## src/rtl/div_clk_gen_pkg.sv

```systemverilog
// Shared constants and the configuration clamp for the programmable clock divider.
package div_pkg;

  localparam int DEF_CNT_W      = 16;
  localparam int DEF_PERIOD_VAL = 9;
  localparam int DEF_HIGH_VAL   = 5;

  typedef struct packed {
    logic [31:0] per;
    logic [31:0] high;
  } div_cfg_t;

  // Guarantees at least one high and one low cycle in every period.
  function automatic div_cfg_t div_clamp(input logic [31:0] period, input logic [31:0] high);
    div_cfg_t res;
    res.per = (period == 32'd0) ? 32'd1 : period;
    if (high == 32'd0)
      res.high = 32'd1;
    else if (high > res.per)
      res.high = res.per;
    else
      res.high = high;
    return res;
  endfunction

endpackage

```

## src/rtl/div_clk_gen_if.sv

```systemverilog
// Bus between the divider and its controller; SYNC exists only when DIV_SYNC_EN is defined.
interface div_clk_gen_if #(
    parameter int CNT_W = 16
);

    // LOAD is a single-cycle request with no ready: it is accepted on every edge it is high.
    logic             EN;
    logic             LOAD;
    logic [CNT_W-1:0] PERIOD;
    logic [CNT_W-1:0] HIGH;
`ifdef DIV_SYNC_EN
    logic             SYNC;
`endif
    logic             DIV_CLK;
    logic             RISING_EDGE;
    logic             FALLING_EDGE;
    logic             PERIOD_END;
    logic [CNT_W-1:0] PHASE;
    logic             PENDING;

    modport master (
        output EN, LOAD, PERIOD, HIGH,
`ifdef DIV_SYNC_EN
        output SYNC,
`endif
        input  DIV_CLK, RISING_EDGE, FALLING_EDGE, PERIOD_END, PHASE, PENDING
    );

    modport slave (
        input  EN, LOAD, PERIOD, HIGH,
`ifdef DIV_SYNC_EN
        input  SYNC,
`endif
        output DIV_CLK, RISING_EDGE, FALLING_EDGE, PERIOD_END, PHASE, PENDING
    );

endinterface

```

## src/rtl/div_clk_gen_cfg_shadow.sv

```systemverilog
// Active/shadow configuration registers; new settings only land on a period wrap.
module div_cfg_shadow
    import div_pkg::*;
#(
    parameter int CNT_W      = DEF_CNT_W,
    parameter int DEF_PERIOD = DEF_PERIOD_VAL,
    parameter int DEF_HIGH   = DEF_HIGH_VAL
) (
    input  logic             CLK,
    input  logic             RST,
    input  logic             load,
    input  logic             wrap,
    input  logic [CNT_W-1:0] period,
    input  logic [CNT_W-1:0] high,
    output logic [CNT_W-1:0] per_a,
    output logic [CNT_W-1:0] high_a,
    output logic [CNT_W-1:0] per_nx,
    output logic [CNT_W-1:0] high_nx,
    output logic             pending
);

    localparam div_cfg_t         DEF_C      = div_clamp(32'(DEF_PERIOD), 32'(DEF_HIGH));
    localparam logic [CNT_W-1:0] DEF_PER_A  = DEF_C.per[CNT_W-1:0];
    localparam logic [CNT_W-1:0] DEF_HIGH_A = DEF_C.high[CNT_W-1:0];

    div_cfg_t         load_c;
    logic [CNT_W-1:0] load_per, load_high;
    logic [CNT_W-1:0] per_q, high_q, per_s, high_s, per_s_nx, high_s_nx;
    logic             pend_q, pend_nx;

    always_comb begin
        load_c    = div_clamp(32'(period), 32'(high));
        load_per  = load_c.per[CNT_W-1:0];
        load_high = load_c.high[CNT_W-1:0];
    end

    // A load coinciding with the wrap wins over an older pending shadow.
    always_comb begin
        per_nx    = per_q;
        high_nx   = high_q;
        per_s_nx  = per_s;
        high_s_nx = high_s;
        pend_nx   = pend_q;
        if (wrap) begin
            if (load) begin
                per_nx  = load_per;
                high_nx = load_high;
            end else if (pend_q) begin
                per_nx  = per_s;
                high_nx = high_s;
            end
            pend_nx = 1'b0;
        end else if (load) begin
            per_s_nx  = load_per;
            high_s_nx = load_high;
            pend_nx   = 1'b1;
        end
    end

    always_ff @(posedge CLK or posedge RST) begin
        if (RST) begin
            per_q  <= DEF_PER_A;
            high_q <= DEF_HIGH_A;
            per_s  <= DEF_PER_A;
            high_s <= DEF_HIGH_A;
            pend_q <= 1'b0;
        end else begin
            per_q  <= per_nx;
            high_q <= high_nx;
            per_s  <= per_s_nx;
            high_s <= high_s_nx;
            pend_q <= pend_nx;
        end
    end

    assign per_a   = per_q;
    assign high_a  = high_q;
    assign pending = pend_q;

endmodule

```

## src/rtl/div_clk_gen.sv

```systemverilog
// Programmable clock divider with registered edge/period strobes.
// Optional phase restart input SYNC is built when DIV_SYNC_EN is defined.
module div_clk_gen
    import div_pkg::*;
#(
    parameter int CNT_W      = DEF_CNT_W,
    parameter int DEF_PERIOD = DEF_PERIOD_VAL,
    parameter int DEF_HIGH   = DEF_HIGH_VAL
) (
    input logic        CLK,
    input logic        RST,
    div_clk_gen_if.slave bus
);

    // Counter resets to the clamped period so the first enabled edge is a wrap.
    localparam div_cfg_t         DEF_C     = div_clamp(32'(DEF_PERIOD), 32'(DEF_HIGH));
    localparam logic [CNT_W-1:0] DEF_PER_A = DEF_C.per[CNT_W-1:0];

    logic [CNT_W-1:0] cnt, cnt_nx, per_a, high_a, per_nx, high_nx;
    logic             adv, sync_req, wrap;
    logic             div_q, div_nx, rise_q, fall_q, pe_q;

`ifdef DIV_SYNC_EN
    assign sync_req = bus.SYNC;
`else
    assign sync_req = 1'b0;
`endif

    assign adv  = bus.EN;
    assign wrap = adv & ((cnt == per_a) | sync_req);

    div_cfg_shadow #(
        .CNT_W     (CNT_W),
        .DEF_PERIOD(DEF_PERIOD),
        .DEF_HIGH  (DEF_HIGH)
    ) u_cfg (
        .CLK    (CLK),
        .RST    (RST),
        .load   (bus.LOAD),
        .wrap   (wrap),
        .period (bus.PERIOD),
        .high   (bus.HIGH),
        .per_a  (per_a),
        .high_a (high_a),
        .per_nx (per_nx),
        .high_nx(high_nx),
        .pending(bus.PENDING)
    );

    always_comb begin
        cnt_nx = cnt;
        div_nx = div_q;
        if (adv) begin
            cnt_nx = wrap ? '0 : cnt + 1'b1;
            div_nx = (cnt_nx < high_nx);
        end
    end

    always_ff @(posedge CLK or posedge RST) begin
        if (RST) begin
            cnt    <= DEF_PER_A;
            div_q  <= 1'b0;
            rise_q <= 1'b0;
            fall_q <= 1'b0;
            pe_q   <= 1'b0;
        end else begin
            cnt    <= cnt_nx;
            div_q  <= div_nx;
            rise_q <= adv & div_nx & ~div_q;
            fall_q <= adv & ~div_nx & div_q;
            pe_q   <= adv & (cnt_nx == per_nx);
        end
    end

    assign bus.PHASE        = cnt;
    assign bus.DIV_CLK      = div_q;
    assign bus.RISING_EDGE  = rise_q;
    assign bus.FALLING_EDGE = fall_q;
    assign bus.PERIOD_END   = pe_q;

endmodule

```

## src/flat_wrapper.sv

```systemverilog
// flat-port wrapper written by rule: the top's interface ports become plain ports
module div_clk_gen_flat import div_pkg::*;
#(
    parameter int CNT_W      = DEF_CNT_W,
    parameter int DEF_PERIOD = DEF_PERIOD_VAL,
    parameter int DEF_HIGH   = DEF_HIGH_VAL
)
  (CLK, RST, bus_EN, bus_LOAD, bus_PERIOD, bus_HIGH, bus_DIV_CLK, bus_RISING_EDGE, bus_FALLING_EDGE, bus_PERIOD_END, bus_PHASE, bus_PENDING);
  div_clk_gen_if #(.CNT_W(CNT_W)) bus_i ();
  input logic CLK;
  input logic RST;
  input wire logic [$bits(bus_i.EN)-1:0] bus_EN;
  input wire logic [$bits(bus_i.LOAD)-1:0] bus_LOAD;
  input wire logic [$bits(bus_i.PERIOD)-1:0] bus_PERIOD;
  input wire logic [$bits(bus_i.HIGH)-1:0] bus_HIGH;
  output wire logic [$bits(bus_i.DIV_CLK)-1:0] bus_DIV_CLK;
  output wire logic [$bits(bus_i.RISING_EDGE)-1:0] bus_RISING_EDGE;
  output wire logic [$bits(bus_i.FALLING_EDGE)-1:0] bus_FALLING_EDGE;
  output wire logic [$bits(bus_i.PERIOD_END)-1:0] bus_PERIOD_END;
  output wire logic [$bits(bus_i.PHASE)-1:0] bus_PHASE;
  output wire logic [$bits(bus_i.PENDING)-1:0] bus_PENDING;
  assign bus_i.EN = bus_EN;
  assign bus_i.LOAD = bus_LOAD;
  assign bus_i.PERIOD = bus_PERIOD;
  assign bus_i.HIGH = bus_HIGH;
  assign bus_DIV_CLK = bus_i.DIV_CLK;
  assign bus_RISING_EDGE = bus_i.RISING_EDGE;
  assign bus_FALLING_EDGE = bus_i.FALLING_EDGE;
  assign bus_PERIOD_END = bus_i.PERIOD_END;
  assign bus_PHASE = bus_i.PHASE;
  assign bus_PENDING = bus_i.PENDING;
  div_clk_gen #(.CNT_W(CNT_W), .DEF_PERIOD(DEF_PERIOD), .DEF_HIGH(DEF_HIGH)) u_core (.CLK(CLK), .RST(RST), .bus(bus_i));
endmodule
```

## config.mk

```make
export PLATFORM = ihp-sg13g2
export DESIGN_NAME = div_clk_gen_flat
export DESIGN_NICKNAME = d
export VERILOG_FILES = /design/src/rtl/div_clk_gen_pkg.sv /design/src/rtl/div_clk_gen_if.sv /design/src/rtl/div_clk_gen_cfg_shadow.sv /design/src/rtl/div_clk_gen.sv /design/src/flat_wrapper.sv
export SDC_FILE = /design/constraint.sdc
export NUM_CORES = 1
export LEC_CHECK = 0
export ABC_CLOCK_PERIOD_IN_PS = 3800
export BUFFER_PORTS_ARGS = -buffer_cell sg13g2_buf_4
export CORE_UTILIZATION = 40
export CTS_BUF_LIST = sg13g2_buf_4 sg13g2_buf_8
export DETAILED_ROUTE_END_ITERATION = 7
export MAX_ROUTING_LAYER = Metal4
export PLACE_DENSITY = 0.6
export SETUP_SLACK_MARGIN = 0.2
export SLEW_MARGIN = 10
export SYNTH_ARGS = -nofsm -noshare
export SYNTH_HDL_FRONTEND = slang
export SYNTH_SLANG_ARGS = --single-unit
```

## constraint.sdc

```tcl
create_clock -name CLK -period 3.8 [get_ports CLK]
set_input_delay 0.76 -clock CLK [delete_from_list [all_inputs] [get_ports CLK]]
set_output_delay 0.76 -clock CLK [all_outputs]
set_load 0.005 [all_outputs]
```

## ihp-sg13g2_excerpts/config.mk

```make
# Excerpt of ihp-sg13g2/config.mk
# A value set with ?= is a default, which the design's own settings replace.
export DONT_USE_CELLS += \
sg13g2_lgcp_1 \
sg13g2_sighold \
sg13g2_slgcp_1 \
sg13g2_dfrbp_2
export IO_PLACER_V ?= Metal2
export IO_PLACER_H ?= Metal3
export CORE_MARGIN ?= 17.5
export PLACE_DENSITY ?= 0.65
export MIN_ROUTING_LAYER    ?= Metal2
export MAX_ROUTING_LAYER    ?= Metal5
```

## ihp-sg13g2_excerpts/tech.lef

```lef
# Excerpt of ihp-sg13g2/lef/sg13g2_tech.lef
LAYER Metal2
  TYPE ROUTING ;
  DIRECTION VERTICAL ;
  PITCH 0.48 ;
  WIDTH 0.20 ;
END Metal2
LAYER Metal3
  TYPE ROUTING ;
  DIRECTION HORIZONTAL ;
  PITCH 0.42 ;
  WIDTH 0.20 ;
END Metal3
LAYER Metal4
  TYPE ROUTING ;
  DIRECTION VERTICAL ;
  PITCH 0.48 ;
  WIDTH 0.20 ;
END Metal4
LAYER Metal5
  TYPE ROUTING ;
  DIRECTION HORIZONTAL ;
  PITCH 0.42 ;
  WIDTH 0.20 ;
END Metal5
# Excerpt of ihp-sg13g2/lef/sg13g2_stdcell.lef
SITE CoreSite
  CLASS CORE ;
  SIZE 0.48 BY 3.78 ;
END CoreSite
```

## ihp-sg13g2_excerpts/setRC.tcl

```tcl
# Excerpt of ihp-sg13g2/setRC.tcl
# kohm/um and pF/um, for estimates until the routed wires are extracted.
set_layer_rc -layer Metal2 -resistance 2.53519E-03 -capacitance 1.69121E-04
set_layer_rc -layer Metal3 -resistance 1.54329E-03 -capacitance 1.82832E-04
set_layer_rc -layer Metal4 -resistance 6.31424E-04 -capacitance 1.66454E-04
set_layer_rc -layer Metal5 -resistance 6.84051E-04 -capacitance 8.57431E-05
set_wire_rc -signal -resistance 2.07259E-03 -capacitance 1.73072E-04
set_wire_rc -clock -resistance 2.48603E-03 -capacitance 1.44812E-04
```

## ihp-sg13g2_excerpts/cells.lib

```liberty
/* Excerpt of the cell library that the flow read, with its values unchanged. Cells: for some kinds
   of gate, the type with the most total area after synthesis. Some cells of the worst setup path
   after layout are included. Some of that path's arcs have their delay table, in full. The other
   tables are samples, cut to their first index points. Other cells, attributes and tables are
   omitted. */
/* ihp-sg13g2/lib/sg13g2_stdcell_typ_1p20V_25C.lib */
library (sg13g2_stdcell_typ_1p20V_25C) {
  delay_model : table_lookup;
  capacitive_load_unit (1,pf);
  leakage_power_unit : "1pW";
  time_unit : "1ns";
  voltage_unit : "1V";
  nom_temperature : 25;
  nom_voltage : 1.2;
  operating_conditions (sg13g2_stdcell_typ_1p20V_25C) {
    process : 1;
    temperature : 25;
    voltage : 1.2;
  }
  power_lut_template (POWER_7x7ds1) {
    variable_1 : input_transition_time;
    variable_2 : total_output_net_capacitance;
  }
  lu_table_template (TIMING_DELAY_7x7ds1) {
    variable_1 : input_net_transition;
    variable_2 : total_output_net_capacitance;
  }
  power_lut_template (passive_POWER_7x1ds1) {
    variable_1 : input_transition_time;
  }
  cell (sg13g2_a21oi_1) {
    area : 9.072;
    cell_leakage_power : 114.477;
    pin (Y) {
      direction : "output";
      function : "!((A1*A2)+B1)";
      max_capacitance : 0.3;
      timing () {
        related_pin : "A2";
        timing_sense : negative_unate;
        timing_type : combinational;
        cell_rise (TIMING_DELAY_7x7ds1) {
          index_1 ("0.0186, 0.0966, 0.174, 0.3294, 0.6408, 1.263, 2.5074");
          index_2 ("0.001, 0.0234, 0.039, 0.0648, 0.108, 0.18, 0.3");
          values ( \
            "0.0549455, 0.186451, 0.276798, 0.42621, 0.675843, 1.09195, 1.7847", \
            "0.0831245, 0.219637, 0.310125, 0.459486, 0.709508, 1.12567, 1.81979", \
            "0.100136, 0.247476, 0.338835, 0.488364, 0.738427, 1.15533, 1.84734", \
            "0.12236, 0.296557, 0.393826, 0.546295, 0.796906, 1.21322, 1.90683", \
            "0.149599, 0.375366, 0.487611, 0.654506, 0.914106, 1.33362, 2.02739", \
            "0.180584, 0.486707, 0.627909, 0.826543, 1.11728, 1.56075, 2.26428", \
            "0.221985, 0.635455, 0.826465, 1.08257, 1.43728, 1.94731, 2.70578" \
          );
        }
      }
    }
    pin (A1) {
      direction : "input";
      capacitance : 0.00301392;
    }
    pin (A2) {
      direction : "input";
      capacitance : 0.00304949;
    }
    pin (B1) {
      direction : "input";
      capacitance : 0.00287829;
    }
  }
  cell (sg13g2_dfrbpq_1) {
    area : 48.9888;
    cell_leakage_power : 510.516;
    pin (Q) {
      direction : "output";
      function : "IQ";
      max_capacitance : 0.3;
    }
    pin (CLK) {
      direction : "input";
      capacitance : 0.00276968;
      internal_power () {
        rise_power (passive_POWER_7x1ds1) {
          index_1 ("0.0186, 0.0966");
          values ( \
            "0.0110468, 0.0106605" \
          );
        }
      }
    }
    pin (D) {
      direction : "input";
      capacitance : 0.00141962;
    }
    pin (RESET_B) {
      direction : "input";
      capacitance : 0.00508666;
    }
    ff (IQ,IQN) {
      clear : "RESET_B'";
      clocked_on : "CLK";
      next_state : "D";
    }
  }
  cell (sg13g2_mux2_1) {
    area : 18.144;
    cell_leakage_power : 246.339;
    pin (X) {
      direction : "output";
      function : "(!S*A0)+(S*A1)";
      max_capacitance : 0.3;
    }
    pin (A0) {
      direction : "input";
      capacitance : 0.00278055;
    }
    pin (A1) {
      direction : "input";
      capacitance : 0.00288461;
    }
    pin (S) {
      direction : "input";
      capacitance : 0.00505031;
    }
  }
  cell (sg13g2_nand2_1) {
    area : 7.2576;
    cell_leakage_power : 81.2456;
    pin (Y) {
      direction : "output";
      function : "!(A*B)";
      max_capacitance : 0.3;
    }
    pin (A) {
      direction : "input";
      capacitance : 0.00288593;
    }
    pin (B) {
      direction : "input";
      capacitance : 0.00297812;
    }
  }
  cell (sg13g2_o21ai_1) {
    area : 9.072;
    cell_leakage_power : 126.64;
    pin (Y) {
      direction : "output";
      function : "!((A1+A2)*B1)";
      max_capacitance : 0.3;
      internal_power () {
        related_pin : "B1";
        rise_power (POWER_7x7ds1) {
          index_1 ("0.0186, 0.0966, 0.174");
          index_2 ("0.001, 0.0234, 0.039");
          values ( \
            "0.00172614, 0.00224959, 0.00224182", \
            "0.00156982, 0.00200902, 0.00204874", \
            "0.00172095, 0.00186158, 0.00200056" \
          );
        }
      }
    }
    pin (A1) {
      direction : "input";
      capacitance : 0.00337155;
    }
    pin (A2) {
      direction : "input";
      capacitance : 0.0033406;
    }
    pin (B1) {
      direction : "input";
      capacitance : 0.00320963;
    }
  }
  cell (sg13g2_or4_1) {
    area : 14.5152;
    pin (X) {
      direction : "output";
      function : "(A+B+C+D)";
      max_capacitance : 0.3;
      timing () {
        related_pin : "C";
        timing_sense : positive_unate;
        timing_type : combinational;
        cell_fall (TIMING_DELAY_7x7ds1) {
          index_1 ("0.0186, 0.0966, 0.174, 0.3294, 0.6408, 1.263, 2.5074");
          index_2 ("0.001, 0.0234, 0.039, 0.0648, 0.108, 0.18, 0.3");
          values ( \
            "0.166238, 0.252877, 0.294672, 0.356589, 0.454799, 0.615515, 0.882243", \
            "0.191865, 0.279143, 0.320768, 0.382448, 0.481033, 0.642073, 0.908289", \
            "0.213231, 0.301363, 0.343039, 0.405562, 0.50387, 0.664672, 0.931329", \
            "0.247228, 0.338341, 0.380683, 0.443769, 0.542969, 0.704174, 0.971078", \
            "0.297217, 0.393971, 0.437515, 0.501449, 0.600507, 0.762731, 1.03029", \
            "0.365647, 0.474943, 0.520786, 0.586176, 0.686071, 0.84759, 1.11574", \
            "0.463388, 0.592386, 0.643482, 0.712625, 0.816076, 0.978397, 1.24595" \
          );
        }
      }
    }
    pin (A) {
      direction : "input";
      capacitance : 0.00258785;
    }
    pin (B) {
      direction : "input";
      capacitance : 0.00249715;
    }
    pin (C) {
      direction : "input";
      capacitance : 0.00246439;
    }
    pin (D) {
      direction : "input";
      capacitance : 0.00238229;
    }
  }
}
```

---- Word-level counts from Yosys, hierarchy flattened ----
Cells that the tools add are included.
storage, ports and cells
  output and inout bits ................... 21
  bits of input ports ..................... 36
  word-level logic and storage cells ...... 42
  register bits ........................... 85
operators by class
  bitwise operators ....................... 9
  equal/unequal tests ..................... 2
  reductions and logical operators ........ 4
  multiplexer cells ....................... 14
  add/subtract/negate cells ............... 1
  magnitude comparators ................... 2
operator list
  operator               number
  $mux 16                11
  $eq 16x16->1           2
  $logic_not 16->1       2
  $add 16x1->16 const B  1
  $gt 16x16->1           1
  $lt 16x16->1           1
  $and 1x1->1            6
  $mux 1                 3
  $not 1->1              3
  $reduce_and 2->1       1
  $reduce_bool 2->1      1

---- Longest topological paths before layout ----
  word-level depth ........................ 12
  depth in mapped cells ................... 16
  mapped depth without buffers ............ 13

---- Modules after synthesis ----
Synthesis repeated with hierarchy kept, for this count alone.
unflattened totals
  cell total of the unflattened synthesis .. 793
  area total of the unflattened synthesis .. 11143.1 sq um
modules (own cells, without submodules)
  module          sequential area each (sq um)  cells each  times used  area each (sq um)
  div_cfg_shadow  3184.3                        396         1           6303.2
  div_clk_gen     979.8                         397         1           4839.9

---- Worst setup path after synthesis ----
Ideal clock, no wire load.
  path kind ............................... input port to flip-flop
  from .................................... input port bus_PERIOD[4]
  to ...................................... register u_core.fall_q, in the netlist u_core.bus.FALLING_EDGE
  buffers on the path ..................... 3
  setup time .............................. 0.124 ns
  setup slack ............................. 0.929 ns
  required time ........................... 3.676 ns
  stages .................................. 15
  arrival ................................. 2.747 ns
  path through ............................ buf_2 -> nor4_1 -> nand4_1 -> o21ai_1 -> o21ai_1 -> a221oi_1 -> buf_2 -> buf_8 -> mux2_1 -> o21ai_1 -> nand4_1 -> or4_1 -> or4_1 -> a21o_1 -> a21oi_1
on the way
  longest elaborated chain between the ends .. 12
RTL lines
  what                        line                          source
  start: declaration          flat_wrapper.sv:14            input wire logic [$bits(bus_i.PERIOD)-1:0] bus_PERIOD;
  $logic_not 16->1            div_clk_gen_pkg.sv:16         res.per = (period == 32'd0) ? 32'd1 : period;
  $mux 16 *                   div_clk_gen_pkg.sv:16
  $gt 16x16->1                div_clk_gen_pkg.sv:19         else if (high > res.per)
  $mux 16 *                   div_clk_gen_pkg.sv:19
  $mux 16 *                   div_clk_gen_pkg.sv:17         if (high == 32'd0)
  $mux 16 *                   div_clk_gen_cfg_shadow.sv:45  if (load) begin
  $mux 16 *                   div_clk_gen_cfg_shadow.sv:44  if (wrap) begin
  $lt 16x16->1 *              div_clk_gen.sv:55             div_nx = (cnt_nx < high_nx);
  $mux 1 *                    div_clk_gen.sv:53             if (adv) begin
  $not 1->1 *                 div_clk_gen.sv:70             fall_q <= adv & ~div_nx & div_q;
  $and 1x1->1 * (2 in a row)  div_clk_gen.sv:70
  end signal: assignment      div_clk_gen.sv:70
  end: declaration            div_clk_gen.sv:21             logic div_q, div_nx, rise_q, fall_q, pe_q;
Every way passes the cells marked *; elsewhere a longest branch is shown, timed or not.
A chain may end at the register's enable or synchronous reset.

---- Worst setup path in the final report ----
Ends and elaborated chain as after synthesis.

---- The excerpt's cells in the synthesized netlist ----
instances and area
  cell              number  total area (sq um)
  dfrbpq_1          85      4164.0
  o21ai_1           83      753.0
  mux2_1            37      671.3
  a21oi_1           61      553.4
  nand2_1           73      529.8
  or4_1             5       72.6
  other types (24)  427     4252.3
  total             771     10996.4

---- Cell delays on the worst setup path of the routed design ----
Extracted parasitics: loads include the wires, and delays are computed at the effective capacitance, not at the whole load.
start of the path
  path kind ............................... input port to flip-flop
  input arrival ........................... 0.7600 ns
arc by arc
  cell      arc      edge in and out  wire delay to the input (ns)  input transition (ns)  load capacitance (pF)  cell delay (ns)
  buf_4     A to X   fall to fall     0.0001                        0.0001                 0.0412                 0.0808
  nor4_1    A to Y   fall to rise     0.0010                        0.0444                 0.0041                 0.1616
  nand4_1   D to Y   rise to fall     0.0000                        0.1333                 0.0040                 0.1414
  o21ai_1   A1 to Y  fall to rise     0.0000                        0.0917                 0.0192                 0.2239
  o21ai_1   A2 to Y  rise to fall     0.0001                        0.2185                 0.0044                 0.0994
  a221oi_1  B2 to Y  fall to rise     0.0000                        0.0591                 0.0370                 0.4423
  mux2_1    S to X   rise to fall     0.0014                        0.5100                 0.0186                 0.3011
  o21ai_1   A2 to Y  fall to rise     0.0004                        0.0833                 0.0066                 0.1240
  nand4_1   A to Y   rise to fall     0.0000                        0.1473                 0.0172                 0.2368
  or4_1     A to X   fall to fall     0.0003                        0.2259                 0.0033                 0.2499
  or4_1     C to X   fall to fall     0.0000                        0.0437                 0.0112                 0.2137
  a21o_1    A2 to X  fall to fall     0.0002                        0.0668                 0.0075                 0.1386
  a21oi_1   A2 to Y  fall to rise     0.0001                        0.0395                 0.0035                 0.0772
at the end point
  arrival ................................. 3.2544 ns
  required time ........................... 3.9049 ns
  setup slack ............................. 0.6505 ns

==> results by group <==
Clock tree
  – Post-cts sizing count: 0
  – H-tree levels: 4
  – TritonCTS Buffers: 17
  – Root Buffer Master: buf_8
  – Clock latency on the worst-skew pair: 230 ps
  – Clk sink count: 85
  – Setup Fix Bufs, Post-CTS: 0
  – TritonCTS clock tree: done
  – Cts-stage hold buffer count: 0
  – Longest Clk Path Bufs: 2
  – Reg clk slew, reported paths: 30 ps

Die
  – Tap Count: 0
  – Die Area: 0.04032 mm²
  – I/O Pins: 57
  – Initial Util: 40.97%
  – Core area: 0.02684 mm²
  – Die height: approximately 200 µm
  – Die W: 200.8 µm
  – Std-Cell Rows: 43

Worst setup path
  – CP startpoint kind: input port
  – Setup CP Type: in -> reg
  – Crit path top cell by count: o21ai_1
  – Cells along the critical path: buf_4, nor4_1, nand4_1, o21ai_1, o21ai_1, a221oi_1, mux2_1, o21ai_1, nand4_1, or4_1, or4_1, a21o_1, a21oi_1
  – Max incr delay on CP: about 440 ps
  – Slowest CP cell: a221oi_1
  – Critical Path RT: 3900 ps
  – CP Max Fanout: 7
  – Worst path arrival time: 3250 ps
  – Crit path capture type: register

STA
  – Fin. Hold Viols: 0
  – Setup tns final: 0 ps
  – Worst rel slew slack: 78.82%
  – Least-Margin Pin Slew: 531.0 ps
  – Fmax: 0.3175 GHz
  – Worst Skew: 4.367 ps
  – RSZ-0062 raised after global routing: no
  – Setup violators final: 0
  – Tcrit/Tclk final: 82.88%
  – Max-fanout violation count: 1
  – Fin crit period: 3149 ps
  – Setup WS post-layout: 650.5 ps
  – Final Max Slew Viols: 0

Power and ir drop
  – Power Total: 2473 µW
  – Pwr Density: 203.5 mW/mm²
  – Maximum VDD drop: 0.003531 V
  – Lkg Pwr: 0.9657 µW

Place
  – Dpl hpwl: 21,480 µm
  – GP Congestion: 0.6450
  – Buffers added on ports: 56
  – Post-place setup slack: 401.7 ps
  – Post-DP Area: 0.01169 mm²
  – Placed insts: 835

Logic synthesis
  – #FFs+latches synth: 85
  – Syn Area/Cell: around 14 µm²
  – Synthesized area: 0.01100 mm²
  – Yosys warns: 1
  – Syn Inst Count: 771
  – Post-synth cell types: 30
  – Yosys top cell by area: dfrbpq_1
  – Syn Nets: 807
  – Sequential element share of the synthesized area: 37.87%
  – Synth top area cells: dfrbpq_1 38%, o21ai_1 6.8%, mux2_1 6.1%, a21oi_1 5.0%, nand2_1 4.8%
  – Synth top area share: approximately 38%

Finish
  – Multi-input logic area: 0.005897 mm²
  – Share of layout cells above drive strength 1: 9.270%
  – Most frequent cells in the layout: 85 x dfrbpq_1, 83 x o21ai_1, 73 x nand2_1
  – Diodes inserted: 0
  – Most common cell after layout, fill and taps aside: dfrbpq_1
  – Fillers: 1,692
  – Seq. cell area: between 0.004 and 0.005 mm²
  – Synth-to-Final Area Change: 10.48%
  – Nets: a little under 900
  – Final Cell Area: approximately 0.012 mm²
  – Final Non-Filler Cells: 863

Route
  – Total wire length: 26,770 µm
  – Vias: 5,965
  – Detailed Routing Iterations Pass 1: 5
  – Routed vias/inst: 6.912
  – Antenna viol nets, final: 0
  – Wirelength per Cell: 31.02 µm
  – Drt first-iter violations: 492
  – Drt drc: 0

GRT
  – Remaining global-route overflow: 0
  – Gr usage total: 12.38%
  – First-pass GRT wire length: 41,190 µm
  – Vias in the first global route: just over 6,000
  – Antenna violations before repair: 0
  – Pin count of the biggest net entering global routing: 17

Status
  – Outcome: finished with violations
  – Failing checks: fanout limit

Flow run
  – Maxcap violations: 0

Worst hold path
  – Worst hold-check path type: reg -> reg
==> cells by family (layout without fill, tap and decap cells) <==
kind of cell | after synthesis | after routing | synth area share [%]
DFF | 85 | 85 | 37.87
buffers and inverters | 118 | 210 | 8.514
and+or+nand+nor | 287 | 287 | 23.30
xor gates and xnor gates | 43 | 43 | 5.676
AOI/OAI and AO/OA | 201 | 201 | 18.54
muxes | 37 | 37 | 6.105
==> state kept, by name (all words and copies together) (netlist names) <==
name and cells:
u_core.bus.PHASE 16, u_core.u_cfg.high_a 16, u_core.u_cfg.high_s 16, u_core.u_cfg.per_a 16
u_core.u_cfg.per_s 16, u_core.bus.DIV_CLK 1, u_core.bus.FALLING_EDGE 1, u_core.bus.PERIOD_END 1
u_core.bus.RISING_EDGE 1, u_core.u_cfg.pending 1
==> cells in the mapped netlist <==
cell      count
buf_2        15
inv_1        57
buf_4         8
a22oi_1      17
nand2_1      73
buf_1        32
nor4_2        4
or4_1         5
nand2_2       1
nor4_1       15
or2_1         7
and3_1        4
o21ai_1      83
nand3b_1      9
xnor2_1      32
nor2_1       60
nor2b_1      13
buf_8         6
nor3_1       28
nand2b_1     12
nand4_1      19
a221oi_1     22
and2_1       19
dfrbpq_1     85
a21oi_1      61
xor2_1       11
or3_1         3
nand3_1      15
a21o_1       18
mux2_1       37
==> final cells by class <==
type / instances / share of cell area (%)
multi-input combinational: 568 / 48.54
clock inverter: 11 / 0.4928
inverter: 57 / 2.554
timing repair buffer: 125 / 10.84
sequential: 85 / 34.27
clock buffer: 17 / 3.300
==> path summary, 6_finish.rpt <==
path / from / end / slack (ps) / cells after the start
worst max-delay path: bus_PERIOD[4] / u_core.bus.FALLING_EDGE / 650 / 13
worst min-delay path: u_core.u_cfg.high_s[0] / u_core.u_cfg.high_s[0] / 280 / 2
worst max register to register: u_core.bus.PHASE[8] / u_core.bus.FALLING_EDGE / 670 / 12
worst min register to register: u_core.u_cfg.high_s[0] / u_core.u_cfg.high_s[0] / 280 / 2
max in group asynchronous: RST / u_core.u_cfg.high_a[1] / 2120 / 5
min in group asynchronous: RST / u_core.u_cfg.per_s[13] / 910 / 2
==> through the flow <==
step / hold WS, ps / utilization (%)
final: 284.9 / 45.27
after global routing: 299.2 / 45.27
after CTS: 286.4 / 45.27
after detailed placement: 276.4 / 43.55
after global placement: 274.3 / 43.55
after floorplan: 260.3 / -
==> metal layers <==
| layer | GRT usage [%] | wire length, µm | vias up | share of wire [%] |
|---|---|---|---|---|
| Metal4 | 0.4425 | 1184 | 0 | 4.4 |
| Metal5 | - | 0 | - | 0 |
| Metal3 | 15.40 | 13050 | 213 | 49 |
| Metal1 | - | - | 2921 | - |
| Metal2 | 20.45 | 12540 | 2831 | 47 |
==> critical path: cells and delay by family <==
| kind | cells | cell delay [ps] |
|---|---|---|
| muxes | 1 | 300 |
| buffers and inverters | 1 | 80 |
| and+or+nand+nor | 5 | 1000 |
| AOI/OAI and AO/OA | 6 | 1100 |
==> power by group <==
group	switching, µW	internal, µW
logic	298	226
clock network	246	334
registers	58.2	1310
Power figures use the tool's default switching activity.
